### config.mk
export PLATFORM = ihp-sg13g2
export DESIGN_NAME = asi_reg_arb
export DESIGN_NICKNAME = d
export VERILOG_FILES = /design/src/rtl/asi_reg_arb.sv
export SDC_FILE = /design/constraint.sdc
export NUM_CORES = 1
export LEC_CHECK = 0
export BUFFER_PORTS_ARGS = -buffer_cell sg13g2_buf_4
export CAP_MARGIN = 20
export CORE_ASPECT_RATIO = 0.7
export CORE_MARGIN = 22
export CORE_UTILIZATION = 40
export DETAILED_ROUTE_END_ITERATION = 12
export GPL_ROUTABILITY_DRIVEN = 0
export PLACE_DENSITY = 0.79
export SLEW_MARGIN = 10
export SYNTH_ARGS = -nofsm -noshare
export SYNTH_HDL_FRONTEND = slang
export SYNTH_SLANG_ARGS = --single-unit
### constraint.sdc
create_clock -name clk -period 2.05 [get_ports clk]
set_input_delay 0.205 -clock clk [delete_from_list [all_inputs] [get_ports clk]]
set_output_delay 0.205 -clock clk [all_outputs]
set_load 0.05 [all_outputs]
### src/rtl/asi_reg_arb.sv
// asi_reg_arb: round-robin arbiter between the register write and read
// request channels, sequencing one access at a time onto a shared req/ack
// register port with wait-state timeout and word-address decode check.
module asi_reg_arb #(
   parameter int REG_AW  = 20,
   parameter int REG_DW  = 32,
   parameter int L       = $clog2(REG_DW/8),
   parameter int REG_NUM = 1024,
   parameter int TIMEOUT = 256
) (
   input  logic                  clk,
   input  logic                  rst,
   input  logic [REG_AW-L-1:0]   w_addr,
   input  logic [REG_DW-1:0]     w_data,
   input  logic [REG_DW/8-1:0]   w_strb,
   input  logic                  w_valid,
   output logic                  w_ready,
   output logic                  w_err,
   input  logic [REG_AW-L-1:0]   r_addr,
   input  logic                  r_valid,
   output logic                  r_ready,
   output logic [REG_DW-1:0]     r_rdata,
   output logic                  r_err,
   output logic                  reg_req,
   output logic                  reg_we,
   output logic [REG_AW-L-1:0]   reg_addr,
   output logic [REG_DW-1:0]     reg_wdata,
   output logic [REG_DW/8-1:0]   reg_wstrb,
   input  logic                  reg_ack,
   input  logic [REG_DW-1:0]     reg_rdata
);

   localparam int AW = REG_AW - L;
   localparam int SW = REG_DW / 8;
   // a zero TIMEOUT still needs a legal (unused) counter width
   localparam int CW = (TIMEOUT > 0) ? $clog2(TIMEOUT + 1) : 1;

   typedef enum logic [1:0] {IDLE, WR, RD, RESP} state_t;

   state_t            state_q, state_d;
   logic              last_wr_q, last_wr_d;   // 0 = read granted last
   logic [CW-1:0]     cnt_q, cnt_d;
   logic              reg_req_q, reg_req_d;
   logic              reg_we_q, reg_we_d;
   logic [AW-1:0]     reg_addr_q, reg_addr_d;
   logic [REG_DW-1:0] reg_wdata_q, reg_wdata_d;
   logic [SW-1:0]     reg_wstrb_q, reg_wstrb_d;
   logic              w_ready_q, w_ready_d;
   logic              w_err_q, w_err_d;
   logic              r_ready_q, r_ready_d;
   logic              r_err_q, r_err_d;
   logic [REG_DW-1:0] r_rdata_q, r_rdata_d;

   logic              gnt_wr, gnt_rd, dec_err, timeout_hit;
   logic [AW-1:0]     g_addr;
   logic              cpl_en, cpl_we, cpl_err;
   logic [REG_DW-1:0] cpl_rdata;

   // next-state: arbitration, access sequencing and completion reporting
   always_comb begin
      state_d     = state_q;
      last_wr_d   = last_wr_q;
      cnt_d       = cnt_q;
      reg_req_d   = reg_req_q;
      reg_we_d    = reg_we_q;
      reg_addr_d  = reg_addr_q;
      reg_wdata_d = reg_wdata_q;
      reg_wstrb_d = reg_wstrb_q;
      w_ready_d   = 1'b0;
      w_err_d     = w_err_q;
      r_ready_d   = 1'b0;
      r_err_d     = r_err_q;
      r_rdata_d   = r_rdata_q;
      cpl_en      = 1'b0;
      cpl_we      = reg_we_q;
      cpl_err     = 1'b0;
      cpl_rdata   = '0;

      // write wins unless a read is also pending and write went last
      gnt_wr      = w_valid && (!r_valid || !last_wr_q);
      gnt_rd      = r_valid && !gnt_wr;
      g_addr      = gnt_wr ? w_addr : r_addr;
      dec_err     = 32'(g_addr) >= REG_NUM;
      timeout_hit = (TIMEOUT != 0) && (cnt_q == CW'(TIMEOUT - 1));

      case (state_q)
         IDLE: begin
            if (gnt_wr || gnt_rd) begin
               last_wr_d   = gnt_wr;
               reg_we_d    = gnt_wr;
               reg_addr_d  = g_addr;
               reg_wdata_d = gnt_wr ? w_data : '0;
               reg_wstrb_d = gnt_wr ? w_strb : '0;
               cnt_d       = '0;
               if (dec_err) begin
                  // rejected without touching the register port
                  state_d = RESP;
                  cpl_en  = 1'b1;
                  cpl_we  = gnt_wr;
                  cpl_err = 1'b1;
               end else begin
                  reg_req_d = 1'b1;
                  state_d   = gnt_wr ? WR : RD;
               end
            end
         end
         WR, RD: begin
            if (reg_ack) begin
               // ack beats a simultaneous timeout
               reg_req_d = 1'b0;
               state_d   = RESP;
               cpl_en    = 1'b1;
               cpl_rdata = reg_rdata;
            end else if (timeout_hit) begin
               reg_req_d = 1'b0;
               state_d   = RESP;
               cpl_en    = 1'b1;
               cpl_err   = 1'b1;
            end else begin
               cnt_d = cnt_q + CW'(1);
            end
         end
         default: state_d = IDLE;   // RESP: one pulse, never re-samples valid
      endcase

      if (cpl_en) begin
         if (cpl_we) begin
            w_ready_d = 1'b1;
            w_err_d   = cpl_err;
         end else begin
            r_ready_d = 1'b1;
            r_err_d   = cpl_err;
            r_rdata_d = cpl_rdata;
         end
      end
   end

   // state and registered outputs
   always_ff @(posedge clk) begin
      if (rst) begin
         state_q     <= IDLE;
         last_wr_q   <= 1'b0;
         cnt_q       <= '0;
         reg_req_q   <= 1'b0;
         reg_we_q    <= 1'b0;
         reg_addr_q  <= '0;
         reg_wdata_q <= '0;
         reg_wstrb_q <= '0;
         w_ready_q   <= 1'b0;
         w_err_q     <= 1'b0;
         r_ready_q   <= 1'b0;
         r_err_q     <= 1'b0;
         r_rdata_q   <= '0;
      end else begin
         state_q     <= state_d;
         last_wr_q   <= last_wr_d;
         cnt_q       <= cnt_d;
         reg_req_q   <= reg_req_d;
         reg_we_q    <= reg_we_d;
         reg_addr_q  <= reg_addr_d;
         reg_wdata_q <= reg_wdata_d;
         reg_wstrb_q <= reg_wstrb_d;
         w_ready_q   <= w_ready_d;
         w_err_q     <= w_err_d;
         r_ready_q   <= r_ready_d;
         r_err_q     <= r_err_d;
         r_rdata_q   <= r_rdata_d;
      end
   end

   assign w_ready   = w_ready_q;
   assign w_err     = w_err_q;
   assign r_ready   = r_ready_q;
   assign r_err     = r_err_q;
   assign r_rdata   = r_rdata_q;
   assign reg_req   = reg_req_q;
   assign reg_we    = reg_we_q;
   assign reg_addr  = reg_addr_q;
   assign reg_wdata = reg_wdata_q;
   assign reg_wstrb = reg_wstrb_q;

endmodule
==> reports/metrics.cfg, run 1 <==
[run_status]
status=complete, but fails checks
violations=max-fanout violations

[clock_tree]
clk_latency_ps=290
hold_buffers=0
clockBufferDepth=2
cts_htree_levels=4
cts.clk_slew.worst_paths_ps=30
cts_sinks=103
root_buffer=buf_8
post_cts_resized=0
cts_tree=done
cts_made_buffers=17
cts_setup_buffers=0

[finish]
nets=922
nFillCells=1054
postLayoutCellArea_um2=13100
diodes=0
layout_commonest_cell=buf_4
layout_common_cells=buf_4, dfrbpq_1, tiehi
regArea_um2=5050
drive_gt1_share_pct=27.3
multi_input_area_um2=3130
syn2layout_area_growth_pct=54.3

[worst_setup_path]
cp_max_fo=8
critPathLaunchType=flip-flop
crit_type=reg -> reg
r2r_slack_ps=320
r2r_cells=9
r2r-start=cnt_q[0]
required_ps=2210
crit_path_end_kind=flip-flop
reg2reg_to=r_rdata[25]
cp.arrival_ps=1890

[hold_path]
min_from=reg_rdata[14]
min_to=r_rdata[14]
hp-class=in -> reg
hold_depth=3

[global_route]
antenna_found_initial=0
track_usage_pct=8.15
globalRoute.totalOverflow=0
grt_pass1_wl_um=33800
grt_pass1_vias=4729
grt_max_degree=17

[timing]
drv_fanout=1
slew_violations=0
max_freq_ghz=0.579
hold_violations=0
worst_clock_skew_ps=5.69
rsz0062_at_grt=false
finalSetupViolCount=0
fin_tns_setup_ps=0
period_minus_slack_ps=1730
min_period_over_period_pct=84.3
worst_slew_pin_slew_ps=337
slew_headroom_pct=86.5

[synth]
ys_warn_count=1
synth_seq_area_share_pct=59.6
yosysTopAreaCellShare_pct=59.6
synth_area_um2=8470
synthTopCellsByArea=dfrbpq_1, nor2_1, a22oi_1
synth-seq-cells=103
synth_area_leader_cell=dfrbpq_1
synth_area_per_cell_um2=17.9
postSynthCellCount=473
synth_cell_types=26

[routing]
firstDrtPassIters=4
wl_metal4_um=313
drt_iter0_drc=185
postRouteAntennaNets=0
wl_metal2_um=12000
routed_wl_um=22000
viasPerCell=5.37
metal3_length_um=9580
via_count=4407
wl_per_cell_um=26.8
drc=0

[job]
cap_violations=0

[power_and_ir_drop]
p_leak_uw=0.601
power_density_nw_per_um2=466
comb_power_share_pct=20.5
internal-power_uw=4640
p_sw_uw=1440
clkPwrFrac_pct=29.2
ir_drop_mv=4.83
p_sw_share_pct=23.7
power_frac_seq_pct=50.3

[die]
num_tap_cells=0
start_util_pct=40.3
die-area_um2=36100
io_pins=201
fp.dieH_um=166
core_area_um2=21000
row_count=32
dieWidth_um=218

[placement]
dp_hpwl_um=18400
io_buffers=200
dpl_cell_area_um2=12300

## routing by layer
layer | GRT usage [%] | share of wire, % | vias up
Metal5 | 0 | 0.17 | -
Metal1 | - | - | 2309
Metal3 | 12.8 | 44 | 72
Metal2 | 20.6 | 55 | 2021
Metal4 | 0.0609 | 1.4 | 5
## stage by stage
| stage | std cells | hold slack (ps) | worst slack (ps) | total power [uW] | util, % |
|---|---|---|---|---|---|
| after floorplan | 575 | 253 | 741 | 3790 | - |
| after global placement | 793 | 274 | 459 | 4290 | 58.3 |
| after detailed placement | 794 | 291 | 353 | 4330 | 58.4 |
| after CTS | 820 | 45.7 | 330 | 6130 | 62.2 |
| after global routing | 820 | 46.7 | 168 | 6300 | 62.2 |
| final | 820 | 71.3 | 323 | 6080 | 62.2 |
## sequential cells by signal (all words and copies together), names as in the netlist, 2 cells and up
| register | flops |
|---|---|
| cnt_q | 9 |
| r_rdata | 32 |
| reg_addr | 18 |
| reg_wdata | 32 |
| reg_wstrb | 4 |
| state_q | 2 |
## cell type report
cell class | count | area share [%]
flip-flops and latches | 103 | 38.6
inverters | 3 | 0.125
repair buffers | 255 | 25.5
clock inverters | 9 | 0.375
multi-input cells | 330 | 23.9
tie cells | 103 | 5.72
clock buffers | 17 | 5.74
## cells by family after synthesis
logic type / share of synthesized area (%)
AOI/OAI and AO/OA: 11.0
xor gates and xnor gates: 0.514
buffers and inverters: 3.41
DFF: 59.6
muxes: 4.07
other: 0.0857
and+or+nand+nor: 21.3
## how the worst max path moves through the flow
stage / startpoint / end / slack [ps] / cells after the start
floorplan: reg_we / reg_addr[10] / 740 / 7
global placement: cnt_q[0] / r_rdata[13] / 460 / 8
detailed placement: cnt_q[0] / r_rdata[30] / 350 / 9
CTS: cnt_q[0] / r_rdata[31] / 330 / 9
global route: cnt_q[0] / r_rdata[15] / 170 / 8
finish: cnt_q[0] / r_rdata[25] / 320 / 9
## power groups by stage
stage / logic (uW) / clock network (uW) / registers (uW)
after floorplan: 443 / 0 / 3350
after global routing: 1350 / 1880 / 3070
after CTS: 1250 / 1810 / 3060
final: 1250 / 1770 / 3060
after detailed placement: 1250 / 0 / 3090
after global placement: 1210 / 0 / 3080
## worst max-delay path, stage by stage (launching register included)
cell and delay (ps):
dfrbpq_1 230, nand3_1 150, or4_1 240, nor2b_1 110, o21ai_1 300, buf_8 170
buf_2 80, buf_1 140, nand3_1 120, o21ai_1 60
## synth_stat cells
cell and instances:
buf_1 30, nand2_1 6, xor2_1 2, dfrbpq_1 103, mux2_1 19, nor2_1 87, a221oi_1 2, inv_1 3
tiehi 1, and2_1 4, o21ai_1 38, a22oi_1 37, nand4_1 1, or4_1 1, nor2b_1 10, xnor2_1 1
a21oi_1 16, nand2b_1 34, nor3_1 23, and3_1 2, nor4_1 5, nand3_1 37, buf_2 6, a21o_1 1
nand3b_1 2, or2_1 2
Note: power is estimated with default switching activity, not from simulation.
==> inputs of run 2 (changes only) <==
--- a/config.mk
+++ b/config.mk
@@ -12,7 +12,7 @@
 export CORE_UTILIZATION = 40
 export DETAILED_ROUTE_END_ITERATION = 12
 export GPL_ROUTABILITY_DRIVEN = 0
-export PLACE_DENSITY = 0.79
+export PLACE_DENSITY = 0.81
 export SLEW_MARGIN = 10
 export SYNTH_ARGS = -nofsm -noshare
 export SYNTH_HDL_FRONTEND = slang
==> constraint.sdc (replaced) <==
create_clock -name clk -period 1.5 [get_ports clk]
set_input_delay 0.15 -clock clk [delete_from_list [all_inputs] [get_ports clk]]
set_output_delay 0.15 -clock clk [all_outputs]
set_load 0.05 [all_outputs]
==> reports/metrics.cfg, run 2 (synthesis gave the netlist of run 1 again) <==
[routing]
drc=0  ; unchanged
drt_iter0_drc=208  ; +12%
via_count=4479  ; +1.6%
postRouteAntennaNets=0  ; unchanged
wl_per_cell_um=26.5  ; -1.2%
firstDrtPassIters=4  ; unchanged
viasPerCell=5.35  ; -0.43%
routed_wl_um=22200  ; +0.88%

[hold_path]
hp-class=in -> reg
hold_depth=3  ; unchanged

[worst_setup_path]
r2r_cells=7  ; -2
cp.arrival_ps=1530  ; -360 ps
critPathLaunchType=flip-flop
cp_max_fo=8  ; unchanged
crit_path_end_kind=flip-flop
r2r-start=state_q[1]
crit_end=reg_addr[11]
r2r_slack_ps=110  ; -210 ps
reg2reg_to=reg_addr[11]
crit_type=reg -> reg
crit_start=state_q[1]
required_ps=1650  ; -560 ps

[timing]
hold_violations=0  ; unchanged
fin_tns_setup_ps=0  ; unchanged
max_freq_ghz=0.721  ; +24%
rsz0062_at_grt=true
slew_headroom_pct=89.3  ; +2.7 points
worst_slew_pin_slew_ps=269  ; -68.4 ps
finalSetupViolCount=0  ; unchanged
drv_fanout=1  ; unchanged
min_period_over_period_pct=92.5  ; +8.2 points
worst_clock_skew_ps=5.69  ; +0.0000300 ps
hold_ws_ps=21.1  ; -50.2 ps
slew_violations=0  ; unchanged
setup_slack_ps=112  ; -210 ps
period_minus_slack_ps=1390  ; -340 ps

[die]
row_count=32  ; unchanged
fp.dieH_um=166  ; unchanged
core_area_um2=21000  ; unchanged
dieWidth_um=218  ; unchanged
num_tap_cells=0  ; unchanged
io_pins=201  ; unchanged
start_util_pct=40.3  ; unchanged
die-area_um2=36100  ; unchanged

[placement]
dp_slack_ps=-45.4  ; -399 ps
dpl_cell_area_um2=12400  ; +0.81%
dp_hpwl_um=18700  ; +1.6%
io_buffers=200  ; unchanged

[run_status]
status=complete, but fails checks
violations=max-fanout violations

[global_route]
track_usage_pct=8.23  ; +0.080 points
grt_pass1_wl_um=34200  ; +1.4%
grt_max_degree=17  ; unchanged
grt_pass1_vias=4808  ; +1.7%
antenna_found_initial=0  ; unchanged
globalRoute.totalOverflow=0  ; unchanged

[finish]
layout_common_cells=buf_4, tiehi, dfrbpq_1
diodes=0  ; unchanged
nets=939  ; +1.8%
nFillCells=1037  ; -1.6%
syn2layout_area_growth_pct=56.9
layout_commonest_cell=buf_4
postLayoutCellArea_um2=13300  ; +1.7%
drive_gt1_share_pct=28.3  ; +1.0 points

[clock_tree]
clk_latency_ps=290  ; about the same
cts_tree=done
cts.clk_slew.worst_paths_ps=30  ; about the same
cts_made_buffers=17  ; unchanged
clockBufferDepth=2  ; unchanged
cts_htree_levels=4  ; unchanged
root_buffer=buf_8
cts_sinks=103  ; unchanged

[power_and_ir_drop]
power_density_nw_per_um2=630  ; +35%
ir_drop_mv=11.5  ; +140%
power_uw=8370  ; +38%
p_leak_uw=0.597  ; -0.68%

[job]
cap_violations=0  ; unchanged

run 2: changes by cell type in the layout (fill, tap and decap cells not counted), sizes merged:
cell	previous run	this run
buf	272	284
dlygate4sd3	0	5
run 2: final cells by class:
type	instances	area, um2	share of cell area [%]
sequential	103	5050	38.0
tie	103	748	5.63
clock inverter	9	49.0	0.369
timing repair buffer	272	3550	26.7
clock buffer	17	749	5.64
multi-input combinational	330	3130	23.6
inverter	3	16.3	0.123
run 2: worst min path at each step:
stage,start,slack [ps],end
floorplan,reg_rdata[10],250,r_rdata[10]
global placement,cnt_q[8],270,cnt_q[8]
detailed placement,cnt_q[8],270,cnt_q[8]
CTS,reg_rdata[21],0.9,r_rdata[21]
global route,reg_rdata[10],6,r_rdata[10]
finish,reg_rdata[7],20,r_rdata[7]
run 2: layer usage:
| layer | wire length (um) | track usage [%] |
|---|---|---|
| Metal5 | 0 | 0 |
| Metal4 | 375 | 0.183 |
| Metal3 | 9520 | 12.7 |
| Metal2 | 12300 | 21.0 |
run 2: report_power, final:
part	switching, uW	internal [uW]
logic	1060	714
clock network	811	1610
registers	107	4070
run 2: repair_timing:
| item | CTS | global route |
|---|---|---|
| setup buffers | 1 | 3 |
| gates resized for setup | 0 | 5 |
| endpoints found under the setup margin | 8 | 27 |
| pin swaps | 1 | 2 |
| hold endpoints to repair | 4 | 1 |
| hold buffers | 4 | 1 |
run 2: per-stage QoR:
stage               utilization, %  std cells
floorplan                        -        575
global placement              58.8        801
detailed placement            58.8        802
CTS                           63.0        833
global route                  63.2        837
finish                        63.2        837
run 2: critical path: stages, from the launching register on:
cell and delay [ps]:
dfrbpq_1 220, nor2_1 160, nor2b_1 160, buf_1 140, buf_1 180, buf_1 190
nor2_1 70, nor3_1 130
==> inputs of run 3 (changes only) <==
--- a/config.mk
+++ b/config.mk
@@ -5,6 +5,7 @@
 export SDC_FILE = /design/constraint.sdc
 export NUM_CORES = 1
 export LEC_CHECK = 0
+export ABC_AREA = 1
 export BUFFER_PORTS_ARGS = -buffer_cell sg13g2_buf_4
 export CAP_MARGIN = 20
 export CORE_ASPECT_RATIO = 0.7
@@ -12,8 +13,10 @@
 export CORE_UTILIZATION = 40
 export DETAILED_ROUTE_END_ITERATION = 12
 export GPL_ROUTABILITY_DRIVEN = 0
-export PLACE_DENSITY = 0.81
+export PLACE_DENSITY = 0.8
+export SETUP_SLACK_MARGIN = 0.02
 export SLEW_MARGIN = 10
 export SYNTH_ARGS = -nofsm -noshare
 export SYNTH_HDL_FRONTEND = slang
 export SYNTH_SLANG_ARGS = --single-unit
+export TNS_END_PERCENT = 100
==> reports/metrics.cfg, run 3 <==
[timing]
setup_slack_ps=-16.7  ; -129 ps
slew_violations=0  ; unchanged
max_freq_ghz=0.659  ; -8.5%
hold_violations=0  ; unchanged
drv_fanout=1  ; unchanged
worst_clock_skew_ps=9.80  ; +4.11 ps
min_period_over_period_pct=101  ; +8.6 points
finalSetupViolCount=19  ; +19
worst_slew_pin_slew_ps=245  ; -23.7 ps
slew_headroom_pct=90.2  ; +0.95 points
period_minus_slack_ps=1520  ; +129 ps
rsz0062_at_grt=true
hold_ws_ps=19.0  ; -2.05 ps

[routing]
drt_iter0_drc=247  ; +19%
viasPerCell=4.95  ; -7.5%
wl_metal4_um=515  ; +37%
wl_metal2_um=13100  ; +6.8%
metal3_length_um=10400  ; +9.2%
firstDrtPassIters=6  ; +2
wl_per_cell_um=24.1  ; -9.2%
postRouteAntennaNets=0  ; unchanged
via_count=4938  ; +10%
routed_wl_um=24000  ; +8.3%
drc=0  ; unchanged

[die]
die-area_um2=39100  ; +8.4%
core_area_um2=22800  ; +8.5%
num_tap_cells=0  ; unchanged
io_pins=201  ; unchanged
start_util_pct=41.2  ; +0.91 points
fp.dieH_um=172  ; +3.9%
dieWidth_um=227  ; +4.3%
row_count=33  ; +3.1%

[synth]
synth_seq_area_share_pct=53.7  ; -5.9 points
postSynthCellCount=581  ; +23%
ys_warn_count=1  ; unchanged
ys.flop_type=dfrbpq_1
yosysTopAreaCellShare_pct=53.7  ; -5.9 points
muxShareOfSynthArea_pct=0  ; -4.1 points
synth_area_per_cell_um2=16.2  ; -9.6%
yosys.area_share.xor_xnor_pct=0  ; -0.51 points
synth_area_leader_cell=dfrbpq_1
synth_commonest_cells=dfrbpq_1, nand2_1, nor2_1
synth_area_um2=9400  ; +11%
synth_compound_area_share_pct=10.9  ; -0.087 points
synth_comb_area_leader=simple AND/OR/NAND/NOR gates
synth-seq-cells=103  ; unchanged
yosys.area_share.simple_pct=28.6  ; +7.3 points
synthTopCellsByArea=dfrbpq_1, nand2_1, nor2_1
synth_cell_types=28  ; +7.7%

[global_route]
grt_max_degree=17  ; unchanged
globalRoute.totalOverflow=0  ; unchanged
track_usage_pct=8.10  ; -0.13 points
grt_pass1_wl_um=35600  ; +4.1%
grt_pass1_vias=5150  ; +7.1%
antenna_found_initial=0  ; unchanged

[worst_setup_path]
cp_max_fo=8  ; unchanged
reg2reg_to=r_rdata[16]
crit_path_end_kind=flip-flop
crit_top_cell=nand2_2
cp.arrival_ps=1690  ; +160 ps
r2r_cells=18  ; +11
r2r-start=reg_we
critPathLaunchType=flip-flop
crit_buf_inv=4  ; +1
worstPathCellList=nand2_2 -> nand2_2 -> buf_8 -> nand2b_1 -> nand2_2 -> nand2_2 -> nor2_2 -> nand3_1 -> buf_2 -> nand2_2 -> nand2_2 -> nand2_2 -> nor2_2 -> buf_8 -> buf_8 -> nand2_2 -> nand2_2 -> nor2_2
required_ps=1680  ; +30 ps
slowest_delay_ps=200  ; -20 ps
slowest_stage=dfrbpq_2
crit_family=simple AND/OR/NAND/NOR gates
r2r_slack_ps=-20  ; -130 ps
crit_type=reg -> reg

[run_status]
status=complete, but fails checks
violations=max-fanout violations, negative setup slack

[job]
cap_violations=0  ; unchanged

[finish]
multi_input_area_um2=3910  ; +25%
postLayoutCellArea_um2=14900  ; +12%
layout_common_cells=buf_4, tiehi, dfrbpq_1
drive_gt1_share_pct=40.2  ; +12 points
layout_commonest_cell=buf_4
fin_cells=998  ; +19%
nFillCells=1141  ; +10%
syn2layout_area_growth_pct=58.2
nets=1094  ; +17%
fin_util_pct=65.2  ; +2.0 points
diodes=0  ; unchanged
regArea_um2=5050  ; about the same

[clock_tree]
cts_sinks=103  ; unchanged
cts_htree_levels=4  ; unchanged
clk_latency_ps=300  ; about the same
cts_tree=done
clockBufferDepth=2  ; unchanged
root_buffer=buf_8
cts.clk_slew.worst_paths_ps=30  ; about the same
cts_made_buffers=17  ; unchanged

[hold_path]
min_to=reg_addr[1]
hp-class=in -> reg
min_from=w_addr[1]
hold_depth=3  ; unchanged

[power_and_ir_drop]
ir_drop_mv=18.1  ; +58%
power_density_nw_per_um2=646  ; +2.6%
power_uw=9610  ; +15%
p_leak_uw=0.624  ; +4.5%

[placement]
io_buffers=200  ; unchanged
dpl.cell_count=937  ; +17%
dp_hpwl_um=19500  ; +4.0%
dpl_cell_area_um2=13400  ; +8.2%

[run 3: cell count changes after synthesis, sizes merged, moves of 4 or more]
cell	previous run	this run
nor3	23	11
and2	4	0
nand2	6	148
nand3	37	11
inv	3	21
nor2	87	124
a21oi	16	46
mux2	19	0
nor4	5	0
nand2b	34	7
o21ai	38	22
[run 3: worst min-delay path, stage by stage]
cell and delay (ps):
buf_4 60, nand2_1 40, a21oi_1 50
[run 3: what timing repair did]
| action | CTS | global route |
|---|---|---|
| hold buffers | 5 | 3 |
| setup buffers | 5 | 16 |
| setup endpoints to repair | 35 | 49 |
| gates resized for setup | 17 | 55 |
| pin swaps | 2 | 8 |
| hold endpoints to repair | 4 | 3 |
[run 3: worst max path at each step]
| stage | start | endpoint | slack (ps) | cells past startpoint |
|---|---|---|---|---|
| 6_report | reg_we | r_rdata[16] | -20 | 18 |
| 5_1_grt | reg_we | r_rdata[18] | -160 | 18 |
| 4_1_cts | reg_we | r_rdata[31] | 20 | 18 |
| 3_5_place_dp | r_valid | r_rdata[5] | -80 | 19 |
| 3_3_place_gp | r_valid | w_err | -30 | 17 |
| 2_1_floorplan | reg_we | r_rdata[0] | -20 | 15 |
[run 3: layer usage]
layer | GRT usage (%) | part of all wire [%] | up-vias
Metal5 | 0 | 0 | -
Metal4 | 0.278 | 2.1 | 0
Metal3 | 12.9 | 43 | 67
Metal2 | 20.2 | 55 | 2184
Metal1 | - | - | 2687
[run 3: cell type report]
| class | count | share of cell area [%] |
|---|---|---|
| Inverter | 21 | 0.817 |
| Clock buffer | 23 | 5.33 |
| Tie cell | 103 | 5.03 |
| Multi-Input combinational cell | 418 | 26.3 |
| Clock inverter | 9 | 0.329 |
| Sequential cell | 103 | 34.0 |
| Timing Repair Buffer | 321 | 28.2 |
[run 3: kinds of logic after synthesis]
| group | after synthesis |
|---|---|
| AND/OR/NAND/NOR | 313 |
| other | 1 |
| AO/OA/AOI/OAI | 105 |
| buffers and inverters | 59 |
| flip-flops | 103 |
[run 3: metrics by stage]
| stage | TNS [ps] | worst slack (ps) |
|---|---|---|
| after floorplan | -626 | -22.5 |
| after global placement | -183 | -29.9 |
| after detailed placement | -1680 | -84.1 |
| after CTS | 0 | 17.4 |
| after global routing | -4820 | -156 |
| final | -154 | -16.7 |
[run 3: power by group]
part	total, uW	switching (uW)	internal (uW)
clock	2490	831	1660
combinational	2720	1560	1150
sequential	4400	160	4240
total	9610	2550	7060
